This design was run with a modified .lib file in place of the original IHP SG13G2 PDK's. Gate delays, capacitances and power were changed (see the excerpt below), so these are not the results of the original IHP SG13G2. The PDK's .lef, .gds and wire RC files are unchanged.

### config.mk
export PLATFORM = ihp-sg13g2
export DESIGN_NAME = mem_stage_sram
export DESIGN_NICKNAME = d
export VERILOG_FILES = /design/src/rtl/mem_stage_sram.sv
export SDC_FILE = /design/constraint.sdc
export NUM_CORES = 1
export LEC_CHECK = 0
export BUFFER_PORTS_ARGS = -buffer_cell sg13g2_buf_2
export CAP_MARGIN = 20
export CORE_UTILIZATION = 45
export CTS_BUF_LIST = sg13g2_buf_8 sg13g2_buf_16
export DETAILED_ROUTE_END_ITERATION = 10
export LIB_FILES = /design/modified/sg13g2_stdcell_typ_1p20V_25C.lib
export PLACE_DENSITY = 0.82
export SKIP_CTS_REPAIR_TIMING = 1
export SYNTH_ARGS = -nofsm -noshare
export SYNTH_HDL_FRONTEND = slang
export SYNTH_SLANG_ARGS = --single-unit
### constraint.sdc
create_clock -name clk -period 1.3 [get_ports clk]
set_clock_uncertainty 0.15 [all_clocks]
set_input_delay 0.065 -clock clk [delete_from_list [all_inputs] [get_ports clk]]
set_output_delay 0.065 -clock clk [all_outputs]
set_load 0.005 [all_outputs]
### src/rtl/mem_stage_sram.sv
// -----------------------------------------------------------------------------
// mem_stage_sram
//   Memory stage of the five-stage pipeline. A 32-bit load/store is split into
//   two half-word accesses to an external 16-bit asynchronous SRAM, each phase
//   lasting SRAM_WAIT cycles. While an access runs, `freeze` stalls the
//   upstream pipeline and WB_en is forced low so MEM_Stage_reg sees a bubble.
//
// Parameters
//   SRAM_WAIT  cycles per half-word phase (>= 2)
//   BASE_ADDR  byte address mapping to SRAM word 0
//
// Ports
//   clk, rst                      clock (rising), synchronous active-low reset
//   WB_en_in, MEM_R_EN_in,
//   MEM_W_EN_in, ALU_result_in,
//   ST_val_in, Dest_in, PC_in     EX/MEM inputs
//   WB_en                         WB_en_in gated by freeze and reset
//   MEM_R_EN, ALU_result, Dest,
//   PC                            combinational pass-through
//   MEM_read_value                load-data register
//   freeze                        stall request to the upstream stages
//   sram_addr, sram_dq_out,
//   sram_dq_oe, sram_we_n         registered SRAM controls
//   sram_dq_in                    SRAM read data
//
// Optional feature
//   MEM_STAGE_READ_CACHE_EN : one-entry read tag; a repeated read of the last
//   completed word index finishes in IDLE without touching the SRAM.
// -----------------------------------------------------------------------------
module mem_stage_sram #(
    parameter int unsigned SRAM_WAIT = 2,
    parameter int unsigned BASE_ADDR = 1024
) (
    input  logic        clk,
    input  logic        rst,
    input  logic        WB_en_in,
    input  logic        MEM_R_EN_in,
    input  logic        MEM_W_EN_in,
    input  logic [31:0] ALU_result_in,
    input  logic [31:0] ST_val_in,
    input  logic [4:0]  Dest_in,
    input  logic [31:0] PC_in,
    output logic        WB_en,
    output logic        MEM_R_EN,
    output logic [31:0] ALU_result,
    output logic [4:0]  Dest,
    output logic [31:0] PC,
    output logic [31:0] MEM_read_value,
    output logic        freeze,
    output logic [17:0] sram_addr,
    output logic [15:0] sram_dq_out,
    output logic        sram_dq_oe,
    input  logic [15:0] sram_dq_in,
    output logic        sram_we_n
);

    localparam int             CW   = $clog2(SRAM_WAIT);
    localparam logic [CW-1:0]  LAST = CW'(SRAM_WAIT - 1);
    localparam logic [31:0]    BASE = 32'(BASE_ADDR);

    typedef enum logic [1:0] {S_IDLE, S_LO, S_HI, S_DONE} state_t;

    state_t         state_q, state_d;
    logic [CW-1:0]  cnt_q, cnt_d;
    logic [31:0]    rd_val_q, rd_val_d;
    logic [17:0]    addr_q, addr_d;
    logic [15:0]    dq_out_q, dq_out_d;
    logic           dq_oe_q, dq_oe_d;
    logic           we_n_q, we_n_d;
    logic           freeze_c;
    logic           hit;

    // Word index of (ALU_result_in - BASE) >> 2, bits [16:0]. Only address
    // bits [18:0] influence those result bits; bits [1:0] only contribute the
    // borrow into bit 2.
    logic        borrow;
    logic [16:0] idx;
    assign borrow = (ALU_result_in[1:0] < BASE[1:0]);
    assign idx    = ALU_result_in[18:2] - BASE[18:2] - {16'b0, borrow};

    logic req, wr_req;
    assign req    = MEM_R_EN_in | MEM_W_EN_in;
    // Read wins when both enables are set.
    assign wr_req = MEM_W_EN_in & ~MEM_R_EN_in;

`ifdef MEM_STAGE_READ_CACHE_EN
    logic        valid_q, valid_d;
    logic [16:0] tag_q, tag_d;

    assign hit = (state_q == S_IDLE) & MEM_R_EN_in & valid_q & (idx == tag_q);

    always_comb begin
        valid_d = valid_q;
        tag_d   = tag_q;
        if (state_q == S_IDLE && wr_req) begin
            valid_d = 1'b0;
        end
        if (state_q == S_DONE && MEM_R_EN_in) begin
            valid_d = 1'b1;
            tag_d   = idx;
        end
    end

    always_ff @(posedge clk) begin
        if (!rst) begin
            valid_q <= 1'b0;
            tag_q   <= '0;
        end else begin
            valid_q <= valid_d;
            tag_q   <= tag_d;
        end
    end
`else
    assign hit = 1'b0;
`endif

    // Next state, phase counter and freeze.
    always_comb begin
        state_d  = state_q;
        cnt_d    = cnt_q;
        freeze_c = 1'b0;
        case (state_q)
            S_IDLE: begin
                if (req && !hit) begin
                    freeze_c = 1'b1;
                    state_d  = S_LO;
                    cnt_d    = '0;
                end
            end
            S_LO: begin
                freeze_c = 1'b1;
                if (cnt_q == LAST) begin
                    state_d = S_HI;
                    cnt_d   = '0;
                end else begin
                    cnt_d = cnt_q + 1'b1;
                end
            end
            S_HI: begin
                freeze_c = 1'b1;
                if (cnt_q == LAST) begin
                    state_d = S_DONE;
                    cnt_d   = '0;
                end else begin
                    cnt_d = cnt_q + 1'b1;
                end
            end
            default: begin
                // DONE: inputs still show this instruction; never retrigger.
                state_d = S_IDLE;
            end
        endcase
    end

    // SRAM controls are registered, so they are derived from the state and
    // counter of the *next* cycle; they then line up with the phase itself.
    always_comb begin
        addr_d   = addr_q;
        dq_out_d = dq_out_q;
        dq_oe_d  = 1'b0;
        we_n_d   = 1'b1;
        if (state_d == S_LO || state_d == S_HI) begin
            addr_d = {idx, (state_d == S_HI)};
            if (wr_req) begin
                dq_oe_d  = 1'b1;
                we_n_d   = (cnt_d == LAST);  // strobe released on last cycle
                dq_out_d = (state_d == S_HI) ? ST_val_in[31:16] : ST_val_in[15:0];
            end
        end
    end

    // Load data is sampled on the last cycle of each phase, when the address
    // has been stable for the whole phase.
    always_comb begin
        rd_val_d = rd_val_q;
        if (!wr_req && cnt_q == LAST) begin
            if (state_q == S_LO) rd_val_d[15:0]  = sram_dq_in;
            if (state_q == S_HI) rd_val_d[31:16] = sram_dq_in;
        end
    end

    always_ff @(posedge clk) begin
        if (!rst) begin
            state_q  <= S_IDLE;
            cnt_q    <= '0;
            rd_val_q <= '0;
            addr_q   <= '0;
            dq_out_q <= '0;
            dq_oe_q  <= 1'b0;
            we_n_q   <= 1'b1;
        end else begin
            state_q  <= state_d;
            cnt_q    <= cnt_d;
            rd_val_q <= rd_val_d;
            addr_q   <= addr_d;
            dq_out_q <= dq_out_d;
            dq_oe_q  <= dq_oe_d;
            we_n_q   <= we_n_d;
        end
    end

    assign freeze         = freeze_c & rst;
    assign WB_en          = WB_en_in & ~freeze & rst;
    assign MEM_R_EN       = MEM_R_EN_in;
    assign ALU_result     = ALU_result_in;
    assign Dest           = Dest_in;
    assign PC             = PC_in;
    assign MEM_read_value = rd_val_q;
    assign sram_addr      = addr_q;
    assign sram_dq_out    = dq_out_q;
    assign sram_dq_oe     = dq_oe_q;
    assign sram_we_n      = we_n_q;

endmodule

### ihp-sg13g2_excerpts/config.mk
# Some lines of ihp-sg13g2/config.mk
# A value set with ?= is a default, which the design's own settings replace.
export DONT_USE_CELLS += \
sg13g2_lgcp_1 \
sg13g2_sighold \
sg13g2_slgcp_1 \
sg13g2_dfrbp_2
export CORE_MARGIN ?= 17.5
export PLACE_DENSITY ?= 0.65
export MIN_ROUTING_LAYER    ?= Metal2
export MAX_ROUTING_LAYER    ?= Metal5
### ihp-sg13g2_excerpts/tech.lef
# Some lines of ihp-sg13g2/lef/sg13g2_tech.lef
LAYER Metal2
  TYPE ROUTING ;
  DIRECTION VERTICAL ;
  PITCH 0.48 ;
  WIDTH 0.20 ;
END Metal2
LAYER Metal3
  TYPE ROUTING ;
  DIRECTION HORIZONTAL ;
  PITCH 0.42 ;
  WIDTH 0.20 ;
END Metal3
LAYER Metal4
  TYPE ROUTING ;
  DIRECTION VERTICAL ;
  PITCH 0.48 ;
  WIDTH 0.20 ;
END Metal4
LAYER Metal5
  TYPE ROUTING ;
  DIRECTION HORIZONTAL ;
  PITCH 0.42 ;
  WIDTH 0.20 ;
END Metal5
# Some lines of ihp-sg13g2/lef/sg13g2_stdcell.lef
SITE CoreSite
  CLASS CORE ;
  SIZE 0.48 BY 3.78 ;
END CoreSite
### ihp-sg13g2_excerpts/setRC.tcl
# Some lines of ihp-sg13g2/setRC.tcl
# kohm/um and pF/um, for estimates until the routed wires are extracted.
set_layer_rc -layer Metal2 -resistance 2.53519E-03 -capacitance 1.69121E-04
set_layer_rc -layer Metal3 -resistance 1.54329E-03 -capacitance 1.82832E-04
set_layer_rc -layer Metal4 -resistance 6.31424E-04 -capacitance 1.66454E-04
set_layer_rc -layer Metal5 -resistance 6.84051E-04 -capacitance 8.57431E-05
set_wire_rc -signal -resistance 2.07259E-03 -capacitance 1.73072E-04
set_wire_rc -clock -resistance 2.48603E-03 -capacitance 1.44812E-04
### ihp-sg13g2_excerpts/modified/cells.lib
/* modified .lib: these are not the original PDK's values */
/* Excerpt of the modified library that the flow read. Cells: for some kinds of gate, the type with
   the most instances after synthesis of run 1. Some cells of the worst setup path after layout of
   run 1 are included. Delay tables are given for some arcs of that path, cut to the rows and
   columns near its slews and loads. Further tables are examples, with their first few index points
   only. Everything else is left out. */
/* /design/modified/sg13g2_stdcell_typ_1p20V_25C.lib (modified) */
library (sg13g2_stdcell_typ_1p20V_25C) {
  delay_model : table_lookup;
  capacitive_load_unit (1,pf);
  leakage_power_unit : "1pW";
  time_unit : "1ns";
  voltage_unit : "1V";
  input_threshold_pct_fall : 50;
  input_threshold_pct_rise : 50;
  nom_voltage : 1.2;
  output_threshold_pct_fall : 50;
  output_threshold_pct_rise : 50;
  slew_lower_threshold_pct_fall : 20;
  slew_lower_threshold_pct_rise : 20;
  slew_upper_threshold_pct_fall : 80;
  slew_upper_threshold_pct_rise : 80;
  power_lut_template (POWER_7x7ds1) {
    variable_1 : input_transition_time;
    variable_2 : total_output_net_capacitance;
  }
  lu_table_template (TIMING_DELAY_7x7ds1) {
    variable_1 : input_net_transition;
    variable_2 : total_output_net_capacitance;
  }
  power_lut_template (passive_POWER_7x1ds1) {
    variable_1 : input_transition_time;
  }
  cell (sg13g2_a21oi_1) {
    area : 9.072;
    cell_leakage_power : 89.2921;
    pin (Y) {
      direction : "output";
      function : "!((A1*A2)+B1)";
      timing () {
        related_pin : "A1";
        timing_sense : negative_unate;
        timing_type : combinational;
        cell_rise (TIMING_DELAY_7x7ds1) {
          index_1 ("0.0186, 0.0966");
          index_2 ("0.001, 0.0234");
          values ( \
            "0.0300225, 0.11437", \
            "0.0464946, 0.135144" \
          );
        }
      }
    }
    pin (A1) {
      direction : "input";
      capacitance : 0.00325503;
      rise_capacitance : 0.00322479;
      fall_capacitance : 0.00328527;
    }
    pin (A2) {
      direction : "input";
      capacitance : 0.00329345;
      rise_capacitance : 0.00334349;
      fall_capacitance : 0.00324341;
    }
    pin (B1) {
      direction : "input";
      capacitance : 0.00310855;
      rise_capacitance : 0.0031847;
      fall_capacitance : 0.00303241;
    }
  }
  cell (sg13g2_and2_1) {
    area : 9.072;
    cell_leakage_power : 97.7031;
    pin (X) {
      direction : "output";
      function : "(A*B)";
      timing () {
        related_pin : "A";
        timing_sense : positive_unate;
        timing_type : combinational;
        cell_rise (TIMING_DELAY_7x7ds1) {
          index_1 ("0.0186, 0.0966, 0.174");
          index_2 ("0.001, 0.0234");
          values ( \
            "0.0749162, 0.152643", \
            "0.111291, 0.190117", \
            "0.13516, 0.21492" \
          );
        }
      }
    }
    pin (A) {
      direction : "input";
      capacitance : 0.00277139;
      rise_capacitance : 0.00277336;
      fall_capacitance : 0.00276941;
    }
    pin (B) {
      direction : "input";
      capacitance : 0.00276437;
      rise_capacitance : 0.00282256;
      fall_capacitance : 0.00270619;
    }
  }
  cell (sg13g2_buf_1) {
    area : 7.2576;
    cell_leakage_power : 91.5631;
    pin (X) {
      direction : "output";
      function : "A";
      internal_power () {
        related_pin : "A";
        rise_power (POWER_7x7ds1) {
          index_1 ("0.0186, 0.0966");
          index_2 ("0.001, 0.0234");
          values ( \
            "0.00377152, 0.00404212", \
            "0.00359241, 0.00381421" \
          );
        }
      }
    }
    pin (A) {
      direction : "input";
      capacitance : 0.00282924;
      rise_capacitance : 0.00286591;
      fall_capacitance : 0.00279256;
    }
  }
  cell (sg13g2_dfrbpq_1) {
    area : 48.9888;
    cell_leakage_power : 571.778;
    pin (Q) {
      direction : "output";
      function : "IQ";
      timing () {
        related_pin : "CLK";
        timing_sense : non_unate;
        timing_type : rising_edge;
        cell_rise (TIMING_DELAY_7x7ds1) {
          index_1 ("0.0186, 0.0966, 0.174");
          index_2 ("0.001, 0.0234, 0.039");
          values ( \
            "0.173506, 0.245927, 0.294008", \
            "0.21521, 0.288269, 0.336479", \
            "0.243703, 0.316628, 0.364825" \
          );
        }
      }
    }
    pin (CLK) {
      direction : "input";
      capacitance : 0.00354519;
      rise_capacitance : 0.00380077;
      fall_capacitance : 0.00324701;
      internal_power () {
        rise_power (passive_POWER_7x1ds1) {
          index_1 ("0.0186, 0.0966, 0.174");
          values ( \
            "0.00718042, 0.00692933, 0.00694648" \
          );
        }
      }
    }
    pin (D) {
      direction : "input";
      capacitance : 0.00181711;
      rise_capacitance : 0.0018042;
      fall_capacitance : 0.00183004;
    }
    pin (RESET_B) {
      direction : "input";
      capacitance : 0.00651092;
      rise_capacitance : 0.00652364;
      fall_capacitance : 0.00650033;
    }
    ff (IQ,IQN) {
      clear : "RESET_B'";
      clocked_on : "CLK";
      next_state : "D";
    }
  }
  cell (sg13g2_dlygate4sd3_1) {
    area : 16.3296;
    pin (X) {
      direction : "output";
      function : "A";
      timing () {
        related_pin : "A";
        timing_sense : positive_unate;
        timing_type : combinational;
        cell_rise (TIMING_DELAY_7x7ds1) {
          index_1 ("0.0186, 0.0966, 0.174");
          index_2 ("0.001, 0.0234");
          values ( \
            "0.262239, 0.321446", \
            "0.293108, 0.352344", \
            "0.315912, 0.375085" \
          );
        }
      }
    }
    pin (A) {
      direction : "input";
      capacitance : 0.00187719;
      rise_capacitance : 0.00185395;
      fall_capacitance : 0.00190044;
    }
  }
  cell (sg13g2_inv_1) {
    area : 5.4432;
    cell_leakage_power : 40.322;
    pin (Y) {
      direction : "output";
      function : "!(A)";
      timing () {
        related_pin : "A";
        timing_sense : negative_unate;
        timing_type : combinational;
        cell_rise (TIMING_DELAY_7x7ds1) {
          index_1 ("0.0186, 0.0966");
          index_2 ("0.001, 0.0234, 0.039");
          values ( \
            "0.0228268, 0.0942356, 0.142232", \
            "0.0442151, 0.141391, 0.1913" \
          );
        }
      }
    }
    pin (A) {
      direction : "input";
      capacitance : 0.00312552;
      rise_capacitance : 0.00318193;
      fall_capacitance : 0.00306912;
    }
  }
  cell (sg13g2_mux2_1) {
    area : 18.144;
    cell_leakage_power : 199.535;
    pin (X) {
      direction : "output";
      function : "(!S*A0)+(S*A1)";
      timing () {
        related_pin : "A0";
        timing_sense : positive_unate;
        timing_type : combinational;
        cell_rise (TIMING_DELAY_7x7ds1) {
          index_1 ("0.0186, 0.0966");
          index_2 ("0.001, 0.0234");
          values ( \
            "0.0738744, 0.139909", \
            "0.107082, 0.173428" \
          );
        }
      }
      internal_power () {
        related_pin : "S";
        rise_power (POWER_7x7ds1) {
          index_1 ("0.0186, 0.0966");
          index_2 ("0.001, 0.0234, 0.039");
          values ( \
            "0.00771525, 0.00803876, 0.00806214", \
            "0.00763762, 0.00794472, 0.00799436" \
          );
        }
      }
    }
    pin (A0) {
      direction : "input";
      capacitance : 0.00375374;
      rise_capacitance : 0.00381106;
      fall_capacitance : 0.00369641;
    }
    pin (A1) {
      direction : "input";
      capacitance : 0.00389422;
      rise_capacitance : 0.00395132;
      fall_capacitance : 0.00383713;
    }
    pin (S) {
      direction : "input";
      capacitance : 0.00681792;
      rise_capacitance : 0.0068804;
      fall_capacitance : 0.00675544;
    }
  }
  cell (sg13g2_nand2_1) {
    area : 7.2576;
    cell_leakage_power : 67.4338;
    pin (Y) {
      direction : "output";
      function : "!(A*B)";
    }
    pin (A) {
      direction : "input";
      capacitance : 0.00369399;
      rise_capacitance : 0.00374738;
      fall_capacitance : 0.0036406;
    }
    pin (B) {
      direction : "input";
      capacitance : 0.00381199;
      rise_capacitance : 0.00396292;
      fall_capacitance : 0.00366106;
    }
  }
  cell (sg13g2_nand2b_1) {
    area : 9.072;
    pin (Y) {
      direction : "output";
      function : "!(!A_N*B)";
      timing () {
        related_pin : "B";
        timing_sense : negative_unate;
        timing_type : combinational;
        cell_fall (TIMING_DELAY_7x7ds1) {
          index_1 ("0.0186, 0.0966");
          index_2 ("0.001, 0.0234");
          values ( \
            "0.0227132, 0.0795036", \
            "0.0367015, 0.10078" \
          );
        }
      }
    }
    pin (A_N) {
      direction : "input";
      capacitance : 0.00286999;
      rise_capacitance : 0.00290829;
      fall_capacitance : 0.00283169;
    }
    pin (B) {
      direction : "input";
      capacitance : 0.00387247;
      rise_capacitance : 0.00402395;
      fall_capacitance : 0.00372101;
    }
  }
  cell (sg13g2_nor3_1) {
    area : 9.072;
    cell_leakage_power : 111.248;
    pin (Y) {
      direction : "output";
      function : "!(A+B+C)";
      timing () {
        related_pin : "C";
        timing_sense : negative_unate;
        timing_type : combinational;
        cell_fall (TIMING_DELAY_7x7ds1) {
          index_1 ("0.0186, 0.0966");
          index_2 ("0.001, 0.0234, 0.039");
          values ( \
            "0.0162276, 0.0498488, 0.0724282", \
            "0.0322479, 0.0812212, 0.10586" \
          );
        }
      }
    }
    pin (A) {
      direction : "input";
      capacitance : 0.00319164;
      rise_capacitance : 0.00314834;
      fall_capacitance : 0.00323493;
    }
    pin (B) {
      direction : "input";
      capacitance : 0.0032036;
      rise_capacitance : 0.00319341;
      fall_capacitance : 0.00321379;
    }
    pin (C) {
      direction : "input";
      capacitance : 0.00307269;
      rise_capacitance : 0.00315475;
      fall_capacitance : 0.00299062;
    }
  }
  cell (sg13g2_o21ai_1) {
    area : 9.072;
    cell_leakage_power : 110.177;
    pin (Y) {
      direction : "output";
      function : "!((A1+A2)*B1)";
      timing () {
        related_pin : "A2";
        timing_sense : negative_unate;
        timing_type : combinational;
        cell_rise (TIMING_DELAY_7x7ds1) {
          index_1 ("0.0186, 0.0966");
          index_2 ("0.001, 0.0234");
          values ( \
            "0.0508809, 0.188237", \
            "0.0764707, 0.219233" \
          );
        }
      }
    }
    pin (A1) {
      direction : "input";
      capacitance : 0.00428187;
      rise_capacitance : 0.00439951;
      fall_capacitance : 0.00416423;
    }
    pin (A2) {
      direction : "input";
      capacitance : 0.00424256;
      rise_capacitance : 0.00447998;
      fall_capacitance : 0.00400515;
    }
    pin (B1) {
      direction : "input";
      capacitance : 0.00407623;
      rise_capacitance : 0.00419052;
      fall_capacitance : 0.00396194;
    }
  }
  cell (sg13g2_tiehi) {
    area : 7.2576;
    cell_leakage_power : 37.1623;
    pin (L_HI) {
      direction : "output";
      function : "1";
    }
  }
  cell (sg13g2_xor2_1) {
    area : 14.5152;
    cell_leakage_power : 109.042;
    pin (X) {
      direction : "output";
      function : "(A^B)";
      timing () {
        related_pin : "A";
        timing_sense : non_unate;
        timing_type : combinational;
        cell_rise (TIMING_DELAY_7x7ds1) {
          index_1 ("0.0186, 0.0966, 0.174");
          index_2 ("0.001, 0.0234, 0.039");
          values ( \
            "0.0375848, 0.122027, 0.179861", \
            "0.0558973, 0.143211, 0.201233", \
            "0.067104, 0.161043, 0.219551" \
          );
        }
      }
    }
    pin (A) {
      direction : "input";
      capacitance : 0.0063198;
      rise_capacitance : 0.00639502;
      fall_capacitance : 0.00624457;
    }
    pin (B) {
      direction : "input";
      capacitance : 0.00564917;
      rise_capacitance : 0.00573845;
      fall_capacitance : 0.0055599;
    }
  }
}
The following results are with the modified .lib, not the original.
* The excerpt's cells in the synthesized netlist of run 1
Instances and area:
- buf_1 | count 80, total area 580.6 um^2
- dfrbpq_1 | count 71, total area 3478.2 um^2
- a21oi_1 | count 48, total area 435.5 um^2
- nand2_1 | count 37, total area 268.5 um^2
- inv_1 | count 37, total area 201.4 um^2
- mux2_1 | count 26, total area 471.7 um^2
- o21ai_1 | count 25, total area 226.8 um^2
- and2_1 | count 21, total area 190.5 um^2
- nand2b_1 | count 19, total area 172.4 um^2
- nor3_1 | count 10, total area 90.7 um^2
- xor2_1 | count 4, total area 58.1 um^2
- tiehi | count 1, total area 7.3 um^2
- other types (14) | count 44, total area 642.3 um^2
- total | count 423, total area 6823.9 um^2

* Worst setup path after layout of run 1, arc by arc
Loads are pin plus wire capacitance. Wire resistance can move a delay away from a plain table lookup.
Start of the path: kind input-to-reg, input arrival 0.0650 ns
Arc by arc:
- buf_2 | pins A to X, edges fall to fall, input wire delay 0.0001 ns, input slew 0.0001 ns, load capacitance 0.0204 pF, cell delay 0.0593 ns, arrival at the output 0.1244 ns
- dlygate4sd3_1 | pins A to X, edges fall to fall, input wire delay 0.0004 ns, input slew 0.0323 ns, load capacitance 0.0177 pF, cell delay 0.3226 ns, arrival at the output 0.4474 ns
- o21ai_1 | pins A2 to Y, edges fall to rise, input wire delay 0.0002 ns, input slew 0.0635 ns, load capacitance 0.0061 pF, cell delay 0.0978 ns, arrival at the output 0.5453 ns
- dlygate4sd3_1 | pins A to X, edges rise to rise, input wire delay 0.0001 ns, input slew 0.0859 ns, load capacitance 0.0058 pF, cell delay 0.3015 ns, arrival at the output 0.8468 ns
- nand2b_1 | pins B to Y, edges rise to fall, input wire delay 0.0001 ns, input slew 0.0336 ns, load capacitance 0.0035 pF, cell delay 0.0319 ns, arrival at the output 0.8788 ns
- dlygate4sd3_1 | pins A to X, edges fall to fall, input wire delay 0.0000 ns, input slew 0.0215 ns, load capacitance 0.0058 pF, cell delay 0.2868 ns, arrival at the output 1.1657 ns
- nor2_1 | pins B to Y, edges fall to rise, input wire delay 0.0001 ns, input slew 0.0340 ns, load capacitance 0.0037 pF, cell delay 0.0382 ns, arrival at the output 1.2040 ns
- nor3_1 | pins C to Y, edges rise to fall, input wire delay 0.0000 ns, input slew 0.0448 ns, load capacitance 0.0050 pF, cell delay 0.0284 ns, arrival at the output 1.2324 ns
At the end point: data arrival time 1.2325 ns, required time 1.2571 ns, path slack 0.0246 ns

The following results are with the modified .lib, not the original.
==> results of run 1 <==
sequential cells by signal, indices dropped and copies added (netlist names):
signal,flops
state_q,2
cnt_q,1
sram_addr,18
sram_we_n,1
sram_dq_oe,1
sram_dq_out,16
MEM_read_value,32
cell families (layout without fill, tap and decap cells):
kind of cell | after synthesis | in the layout
compound gates | 74 | 74
xor+xnor | 6 | 6
buf+inv | 131 | 383
flops | 71 | 71
mux | 32 | 32
other cells | 1 | 71
simple gates | 108 | 108
layout by cell type (no fill, tap or decap), types with 4 or more instances in the layout:
cell	instances
buf_2	165
dlygate4sd3_1	125
tiehi	71
dfrbpq_1	69
a21oi_1	48
inv_1	46
nand2_1	37
buf_1	28
mux2_1	26
o21ai_1	25
and2_1	20
nand2b_1	19
buf_16	16
nor3_1	10
nor2_1	7
mux2_2	6
nor2b_1	5
xor2_1	4
routing by layer:
metal   vias to the layer above  wire length, µm  global-route usage, %
Metal4                        0              881                  0.165
Metal1                     1910                -                      -
Metal5                        -                0                      0
Metal3                      133             8100                   12.1
Metal2                     1807            12000                   21.7
where the power goes:
group,switching (mW),internal [mW]
Sequential,0.0638,2.03
Combinational,0.383,0.350
Clock,0.917,1.22
Total,1.36,3.60
stage by stage:
stage	cell area [µm²]	TNS [ns]	std cells
after floorplan	7330	0	493
after global placement	8200	0	594
after detailed placement	8200	0	594
after CTS	8990	-0.0610	620
after global routing	11100	-0.00932	745
final	11100	0	745
synth_stat cells (all sizes together), types with 2 or more instances:
cell / number
o21ai: 25
nand2b: 19
nand3b: 2
nor2: 7
xnor2: 2
buf: 94
nor2b: 7
xor2: 4
nor3: 11
mux2: 32
dfrbpq: 71
nor4: 3
and2: 21
inv: 37
nand2: 37
a21oi: 48
critical path, delay by kind of cell:
kind / cells / cell delay (ns)
buf+inv: 4 / 0.97
compound gates: 1 / 0.10
simple gates: 3 / 0.10
worst max path at each step:
| stage | from | end | slack [ns] | depth (start not counted) |
|---|---|---|---|---|
| after floorplan | cnt_q$_SDFF_PN0_ | sram_dq_out[10]$_SDFFE_PN0P_ | 0.24 | 6 |
| after global placement | state_q[1]$_SDFF_PN0_ | sram_dq_out[8]$_SDFFE_PN0P_ | 0.14 | 6 |
| after detailed placement | state_q[1]$_SDFF_PN0_ | sram_dq_out[7]$_SDFFE_PN0P_ | 0.06 | 6 |
| after CTS | state_q[1]$_SDFF_PN0_ | freeze | -0.05 | 6 |
| after global routing | cnt_q$_SDFF_PN0_ | sram_dq_out[13]$_SDFFE_PN0P_ | -0.007 | 5 |
| final | ALU_result_in[11] | sram_addr[11]$_SDFFE_PN0P_ | 0.02 | 8 |
final cells by class:
| class | instances | area [µm²] | share of cell area [%] |
|---|---|---|---|
| inverter | 37 | 201 | 1.82 |
| tie | 71 | 515 | 4.66 |
| clock inverter | 9 | 49.0 | 0.443 |
| clock buffer | 17 | 749 | 6.77 |
| multi-input combinational | 220 | 2290 | 20.7 |
| sequential | 71 | 3480 | 31.5 |
| timing repair buffer | 320 | 3770 | 34.1 |
==> impl_metrics.json, run 1 <==
{
  "critPathKind": "in -> reg",
  "ys_top_cells_by_area": "dfrbpq_1, buf_1, mux2_1",
  "yosys.area_share.simple_pct": 13.6,
  "maxCapViolCount": 0,
  "ys_seq_area_share_pct": 51.0,
  "hold_class": "in -> reg",
  "via_per_inst": 5.17,
  "start_kind": "input port",
  "die_h_um": 158,
  "track_usage_pct": 8.23,
  "syn_inst": 423,
  "drv_fanout": 1,
  "fin_crit_sh_pct": 98.1,
  "die_x_um": 158,
  "timing.rr.start": "cnt_q$_SDFF_PN0_",
  "place_congestion": 0.533,
  "yosysWarnings": 1,
  "cp.arrival_ns": 1.23,
  "layout_setup_ws_ns": 0.0246,
  "worstReg2RegEnd": "sram_dq_out[12]$_SDFFE_PN0P_",
  "max_slew_margin_pct": 87.6,
  "required_ns": 1.26,
  "cts_root_buffer": "buf_8",
  "dp_hpwl_um": 12700,
  "whs_path_depth": 4,
  "row_count": 32,
  "numCtsBuffers": 17,
  "total_power_mw": 4.97,
  "htree_levels": 4,
  "nets": 860,
  "min_period_ns": 1.28,
  "synth_comb_area_leader": "buffers and inverters",
  "synth-xor-area-share_pct": 1.28,
  "post_synth.cell_area_avg_um2": 16.1,
  "vias": 3850,
  "path_common_cell": "dlygate4sd3_1",
  "grt_pass1_vias": 3299,
  "end_kind": "register",
  "p_leak_nw": 272,
  "pre_cts_ws_ns": 0.0618,
  "drtAntennaViolNets": 0,
  "first_pass_iters": 4,
  "synth_top_area_cell": "dfrbpq_1",
  "cp_slowest_stage_delay_ns": 0.32,
  "final_max_slew_viol_count": 0,
  "status": "complete, but fails checks",
  "n_antenna_cell": 0,
  "hold_viol_final": 2,
  "drcViolationCount": 0,
  "hold_start": "ST_val_in[30]",
  "synth_compound_area_share_pct": 9.86,
  "path_clk_slew_ns": 0.02,
  "yosysUniqueCellTypes": 26,
  "start_util_pct": 45.9,
  "portBuffers": 157,
  "n_fill_cell": 583,
  "die-area_um2": 25000,
  "synthMuxAreaShare_pct": 8.67,
  "utilization_pct": 74.4,
  "hold_end": "sram_dq_out[14]$_SDFFE_PN0P_",
  "worst_pin_slew_ns": 0.311,
  "routedWlPerCell_um": 28.1,
  "floorplan.tapcells": 0,
  "violations": "negative hold slack, max-fanout violations",
  "synth_top_area_share_pct": 51.0,
  "grt_pass1_wl_um": 22800,
  "grt_antenna_before_repair": 0,
  "fmax_mhz": 784,
  "ios": 262,
  "path_max_fanout": 3,
  "clk_latency_ns": 0.24,
  "rsz0062_at_grt": "yes",
  "grt_start_max_net_pins": 17,
  "setup_viol": 0,
  "cts_buffer_depth": 2,
  "p_per_area_nw_per_um2": 449,
  "clock-sinks": 71,
  "rrSetupSlack_ns": 0.07,
  "synth.cell_area_um2": 6820,
  "drive_above_1_share_pct": 26.4,
  "dr.first_iter.drc_count": 288,
  "rr_worst_depth": 5,
  "wl_um": 21000,
  "synth_ff_type": "dfrbpq_1",
  "hold-worst-slack_ns": -0.0734,
  "ir_drop_v": 0.0192,
  "syn2layout_area_growth_pct": 62.1,
  "cts_tree": "built",
  "core_um2": 14900,
  "cp_slowest_cell": "dlygate4sd3_1",
  "ys_seq_elements": 71,
  "cp_cell_sequence": "buf_2 -> dlygate4sd3_1 -> o21ai_1 -> dlygate4sd3_1 -> nand2b_1 -> dlygate4sd3_1 -> nor2_1 -> nor3_1",
  "overflow": 0
}
Note: power is estimated with default switching activity, not from simulation.
==> run 2: changes to the inputs <==
RECOVER_POWER = 25   (was not set)
The following results are with the modified .lib, not the original.
==> impl_metrics.json, run 2 (same netlist as run 1, synthesis figures left out) <==
{
  "use_metal4_pct": 0.165,
  "ios": 262,
  "n_fill_cell": 585,
  "htree_levels": 4,
  "die_h_um": 158,
  "numCtsBuffers": 17,
  "dp_hpwl_um": 12700,
  "place_congestion": 0.533,
  "hold-worst-slack_ns": -0.0735,
  "dr.first_iter.drc_count": 278,
  "max_slew_margin_pct": 87.6,
  "grt_pass1_wl_um": 22800,
  "combPwrFrac_pct": 14.7,
  "p_switching_mw": 1.36,
  "layout_commonest_cell": "buf_2",
  "worst_pin_slew_ns": 0.311,
  "metal2_usage_pct": 21.7,
  "first_pass_iters": 4,
  "power_switching_share_pct": 27.5,
  "p_leak_nw": 272,
  "path_max_fanout": 3,
  "fin_crit_sh_pct": 98.2,
  "use_metal3_pct": 12.1,
  "critPathKind": "in -> reg",
  "via_per_inst": 5.15,
  "syn2layout_area_growth_pct": 62.0,
  "setup_viol": 0,
  "path_clk_slew_ns": 0.02,
  "seqPwrFrac_pct": 42.1,
  "hold_viol_final": 2,
  "grt_start_max_net_pins": 17,
  "cts_buffer_depth": 2,
  "track_usage_pct": 8.23,
  "drtAntennaViolNets": 0,
  "vias": 3837,
  "n_antenna_cell": 0,
  "fmax_mhz": 783,
  "clk_latency_ns": 0.24,
  "clock-sinks": 71,
  "total_power_mw": 4.96,
  "largest_reg_flops": 32,
  "status": "complete, but fails checks",
  "intPower_mw": 3.60,
  "required_ns": 1.26,
  "end_kind": "register",
  "violations": "negative hold slack, max-fanout violations",
  "row_count": 32,
  "core_um2": 14900,
  "min_period_ns": 1.28,
  "drive_above_1_share_pct": 25.9,
  "p_clk_share_pct": 43.1,
  "nets": 860,
  "routedWlPerCell_um": 28.1,
  "cts_root_buffer": "buf_8",
  "start_util_pct": 45.9,
  "ir_drop_v": 0.0192,
  "drcViolationCount": 0,
  "start_kind": "input port",
  "portBuffers": 157,
  "wl_um": 20900,
  "maxCapViolCount": 0,
  "cts_tree": "built",
  "cp.arrival_ns": 1.23,
  "drv_fanout": 1,
  "mostFrequentLayoutCells": "buf_2, dlygate4sd3_1, tiehi, dfrbpq_1, a21oi_1",
  "overflow": 0,
  "grt_pass1_vias": 3299,
  "grt_antenna_before_repair": 0,
  "hold_class": "in -> reg",
  "rsz0062_at_grt": "yes",
  "floorplan.tapcells": 0,
  "p_per_area_nw_per_um2": 449,
  "die_x_um": 158,
  "final_max_slew_viol_count": 0,
  "gr-max-usage-layer": "Metal2",
  "die-area_um2": 25000
}
[run 2: changes by cell type in the layout (fill, tap and decap cells not counted)]
cell   delta
buf_1     +4
buf_2     -4
[run 2: area by class of cell]
type	count	area, µm²	share of cell area [%]
clock buffer	17	749	6.78
tie	71	515	4.66
timing repair buffer	320	3760	34.0
inverter	37	201	1.82
clock inverter	9	49.0	0.443
sequential	71	3480	31.5
multi-input combinational	220	2290	20.7
[run 2: critical path, cell delays in order]
cell and delay [ns]:
buf_2 0.06, dlygate4sd3_1 0.32, o21ai_1 0.10, dlygate4sd3_1 0.30, nand2b_1 0.03, dlygate4sd3_1 0.29, nor2_1 0.04, nor3_1 0.03
[run 2: metal layers]
metal | up-vias | wire, µm
Metal5 | - | 0
Metal4 | 0 | 945
Metal3 | 144 | 8060
Metal2 | 1784 | 11900
Metal1 | 1909 | -
[run 2: path summary, 6_finish.rpt]
check,from,to,slack [ns],cells after the start
max reg2reg,cnt_q$_SDFF_PN0_,sram_dq_out[13]$_SDFFE_PN0P_,0.07,5
min reg2reg,sram_addr[7]$_SDFFE_PN0P_,sram_addr[7]$_SDFFE_PN0P_,0.14,2
max,ALU_result_in[11],sram_addr[11]$_SDFFE_PN0P_,0.02,8
min,ST_val_in[30],sram_dq_out[14]$_SDFFE_PN0P_,-0.07,4
[run 2: stage by stage]
stage	cell area [µm²]	setup WS (ns)	util [%]	std cells	setup TNS, ns
after floorplan	7330	0.239	-	493	0
after global placement	8200	0.136	55.1	594	0
after detailed placement	8200	0.0618	55.1	594	0
after CTS	8990	-0.0459	60.5	620	-0.0610
after global routing	11100	-0.00693	74.4	745	-0.00932
final	11100	0.0236	74.4	745	0
[run 2: power groups by stage]
stage                     Clock [mW]  Combinational (mW)  Sequential (mW)
after floorplan                    0               0.349             2.08
after global placement             0               0.501             2.09
after detailed placement           0               0.519             2.10
after CTS                       2.16               0.523             2.09
after global routing            2.27               0.796             2.10
final                           2.14               0.732             2.09
==> run 3: changes to the inputs <==
ABC_AREA = 1   (was not set)
The following results are with the modified .lib, not the original.
==> impl_metrics.json, run 3 <==
{
  "grt_antenna_before_repair": 0,
  "path_max_fanout": 4,
  "ir_drop_v": 0.0110,
  "yosysWarnings": 1,
  "die_x_um": 158,
  "synth.most_common_cell": "buf_1",
  "ys_seq_elements": 71,
  "whs_path_depth": 6,
  "place_congestion": 0.589,
  "vias": 4167,
  "layout_setup_ws_ns": 0.0686,
  "grt_pass1_vias": 3526,
  "drcViolationCount": 0,
  "die-area_um2": 24900,
  "max_slew_margin_pct": 90.1,
  "synth.cell_area_um2": 6780,
  "n_fill_cell": 540,
  "synthTopCellsByCount": "buf_1, dfrbpq_1, inv_1",
  "min_period_ns": 1.23,
  "ys_seq_area_share_pct": 51.3,
  "setup_viol": 0,
  "ios": 262,
  "timing.rr.start": "state_q[1]$_SDFF_PN0_",
  "yosysUniqueCellTypes": 26,
  "p_clk_share_pct": 42.8,
  "cp_slowest_stage_delay_ns": 0.28,
  "worst_pin_slew_ns": 0.249,
  "cts_tree": "built",
  "wl_um": 22300,
  "intPower_mw": 3.59,
  "largest_reg_flops": 32,
  "hold_viol_final": 0,
  "cts_root_buffer": "buf_8",
  "die_h_um": 158,
  "pre_cts_ws_ns": 0.122,
  "seqPwrFrac_pct": 41.8,
  "drive_above_1_share_pct": 28.3,
  "dp_hpwl_um": 12700,
  "routedWlPerCell_um": 29.0,
  "layout_commonest_cell": "buf_2",
  "first_pass_iters": 4,
  "start_util_pct": 45.8,
  "portBuffers": 157,
  "overflow": 0,
  "required_ns": 1.25,
  "n_antenna_cell": 0,
  "combPwrFrac_pct": 15.4,
  "power_switching_share_pct": 28.8,
  "clk_latency_ns": 0.24,
  "path_clk_slew_ns": 0.02,
  "htree_levels": 4,
  "drtAntennaViolNets": 0,
  "row_count": 32,
  "status": "complete, but fails checks",
  "grt_start_max_net_pins": 17,
  "p_per_area_nw_per_um2": 456,
  "synth_top_area_share_pct": 51.3,
  "core_um2": 14800,
  "hold_start": "MEM_W_EN_in",
  "nets": 884,
  "maxCapViolCount": 0,
  "final_max_slew_viol_count": 0,
  "post_synth.cell_area_avg_um2": 15.0,
  "mostFrequentLayoutCells": "buf_2, dlygate4sd3_1, inv_1, dfrbpq_1, tiehi",
  "end_kind": "register",
  "cp_cell_sequence": "dlygate4sd3_1 -> buf_2 -> inv_1 -> nand4_1 -> nor2b_2 -> nand3_1 -> nand2_1 -> dlygate4sd3_1 -> nand2_1 -> a21oi_1",
  "grt_pass1_wl_um": 23300,
  "ys_top_cells_by_area": "dfrbpq_1, buf_1, a21oi_1",
  "fin_crit_sh_pct": 94.7,
  "synth_ff_type": "dfrbpq_1",
  "p_switching_mw": 1.45,
  "total_power_mw": 5.04,
  "cp.arrival_ns": 1.18,
  "p_leak_nw": 275,
  "violations": "max-fanout violations",
  "start_kind": "input port",
  "dr.first_iter.drc_count": 326,
  "critPathKind": "in -> reg",
  "syn2layout_area_growth_pct": 62.7,
  "cts_buffer_depth": 2,
  "syn_inst": 452,
  "cp_slowest_cell": "dlygate4sd3_1",
  "hold_class": "in -> reg",
  "clock-sinks": 71,
  "drv_fanout": 1,
  "rr_worst_depth": 9,
  "fmax_mhz": 812,
  "track_usage_pct": 8.37,
  "synth_top_area_cell": "dfrbpq_1",
  "via_per_inst": 5.42,
  "crit_start": "ALU_result_in[13]",
  "numCtsBuffers": 17,
  "floorplan.tapcells": 0
}
run 3: changes by cell type after synthesis, sizes merged, moves of 3 or more:
cell    change
and2       -21
nand3      +20
nand2b     -15
xor2        -4
mux2       -31
a21oi      +36
nor2       +10
o21ai      +17
inv        +35
nand2      -25
nor3        -6
a21o       +17
nor2b       -3
run 3: area by class of cell:
type | instances | area [µm²] | area share, %
clock inverter | 9 | 49.0 | 0.444
sequential | 71 | 3480 | 31.5
tie | 71 | 515 | 4.67
multi-input combinational | 212 | 2120 | 19.3
timing repair buffer | 317 | 3720 | 33.7
clock buffer | 17 | 749 | 6.79
inverter | 72 | 401 | 3.63
run 3: layer usage:
| layer | up-vias | track usage [%] | wire length (µm) |
|---|---|---|---|
| Metal3 | 194 | 14.1 | 8970 |
| Metal2 | 1968 | 19.7 | 12200 |
| Metal1 | 2003 | - | - |
| Metal5 | - | 0 | 5 |
| Metal4 | 2 | 0.349 | 1200 |
run 3: power groups by stage:
| stage | sequential, mW | combinational (mW) | clock (mW) |
|---|---|---|---|
| finish | 2.10 | 0.778 | 2.15 |
| global route | 2.12 | 0.848 | 2.26 |
| CTS | 2.10 | 0.558 | 2.17 |
| detailed placement | 2.11 | 0.555 | 0 |
| global placement | 2.11 | 0.533 | 0 |
| floorplan | 2.10 | 0.341 | 0 |
run 3: kinds of logic after synthesis:
logic type                synth area share (%)
other                                    0.107
AOI/OAI and AO/OA                         21.9
muxes                                    0.294
DFF                                       51.3
and+or+nand+nor                           8.51
buffers and inverters                     17.3
xor gates and xnor gates                 0.642
run 3: worst paths after layout:
kind                                 end  slack, ns
max           sram_addr[17]$_SDFFE_PN0P_       0.07
min                sram_dq_oe$_SDFF_PN0_      0.008
max reg2reg  sram_dq_out[3]$_SDFFE_PN0P_       0.10
min reg2reg    sram_addr[6]$_SDFFE_PN0P_       0.15
run 3: per-stage QoR:
| step | area (µm²) | instances | TNS, ns | hold WS (ns) | util (%) |
|---|---|---|---|---|---|
| 6_report | 11000 | 769 | 0 | 0.00847 | 74.5 |
| 3_3_place_gp | 8240 | 621 | 0 | -0.0200 | 55.7 |
| 4_1_cts | 9040 | 647 | 0 | -0.198 | 61.1 |
| 2_1_floorplan | 7290 | 522 | 0 | 0.000925 | - |
| 3_5_place_dp | 8240 | 621 | 0 | -0.0200 | 55.7 |
| 5_1_grt | 11000 | 769 | -0.0282 | 0.0267 | 74.5 |
run 3: critical path, delay by kind of cell:
kind / cells / cell delay (ns)
AO/OA/AOI/OAI: 1 / 0.04
buffers and inverters: 4 / 0.70
AND/OR/NAND/NOR: 5 / 0.38
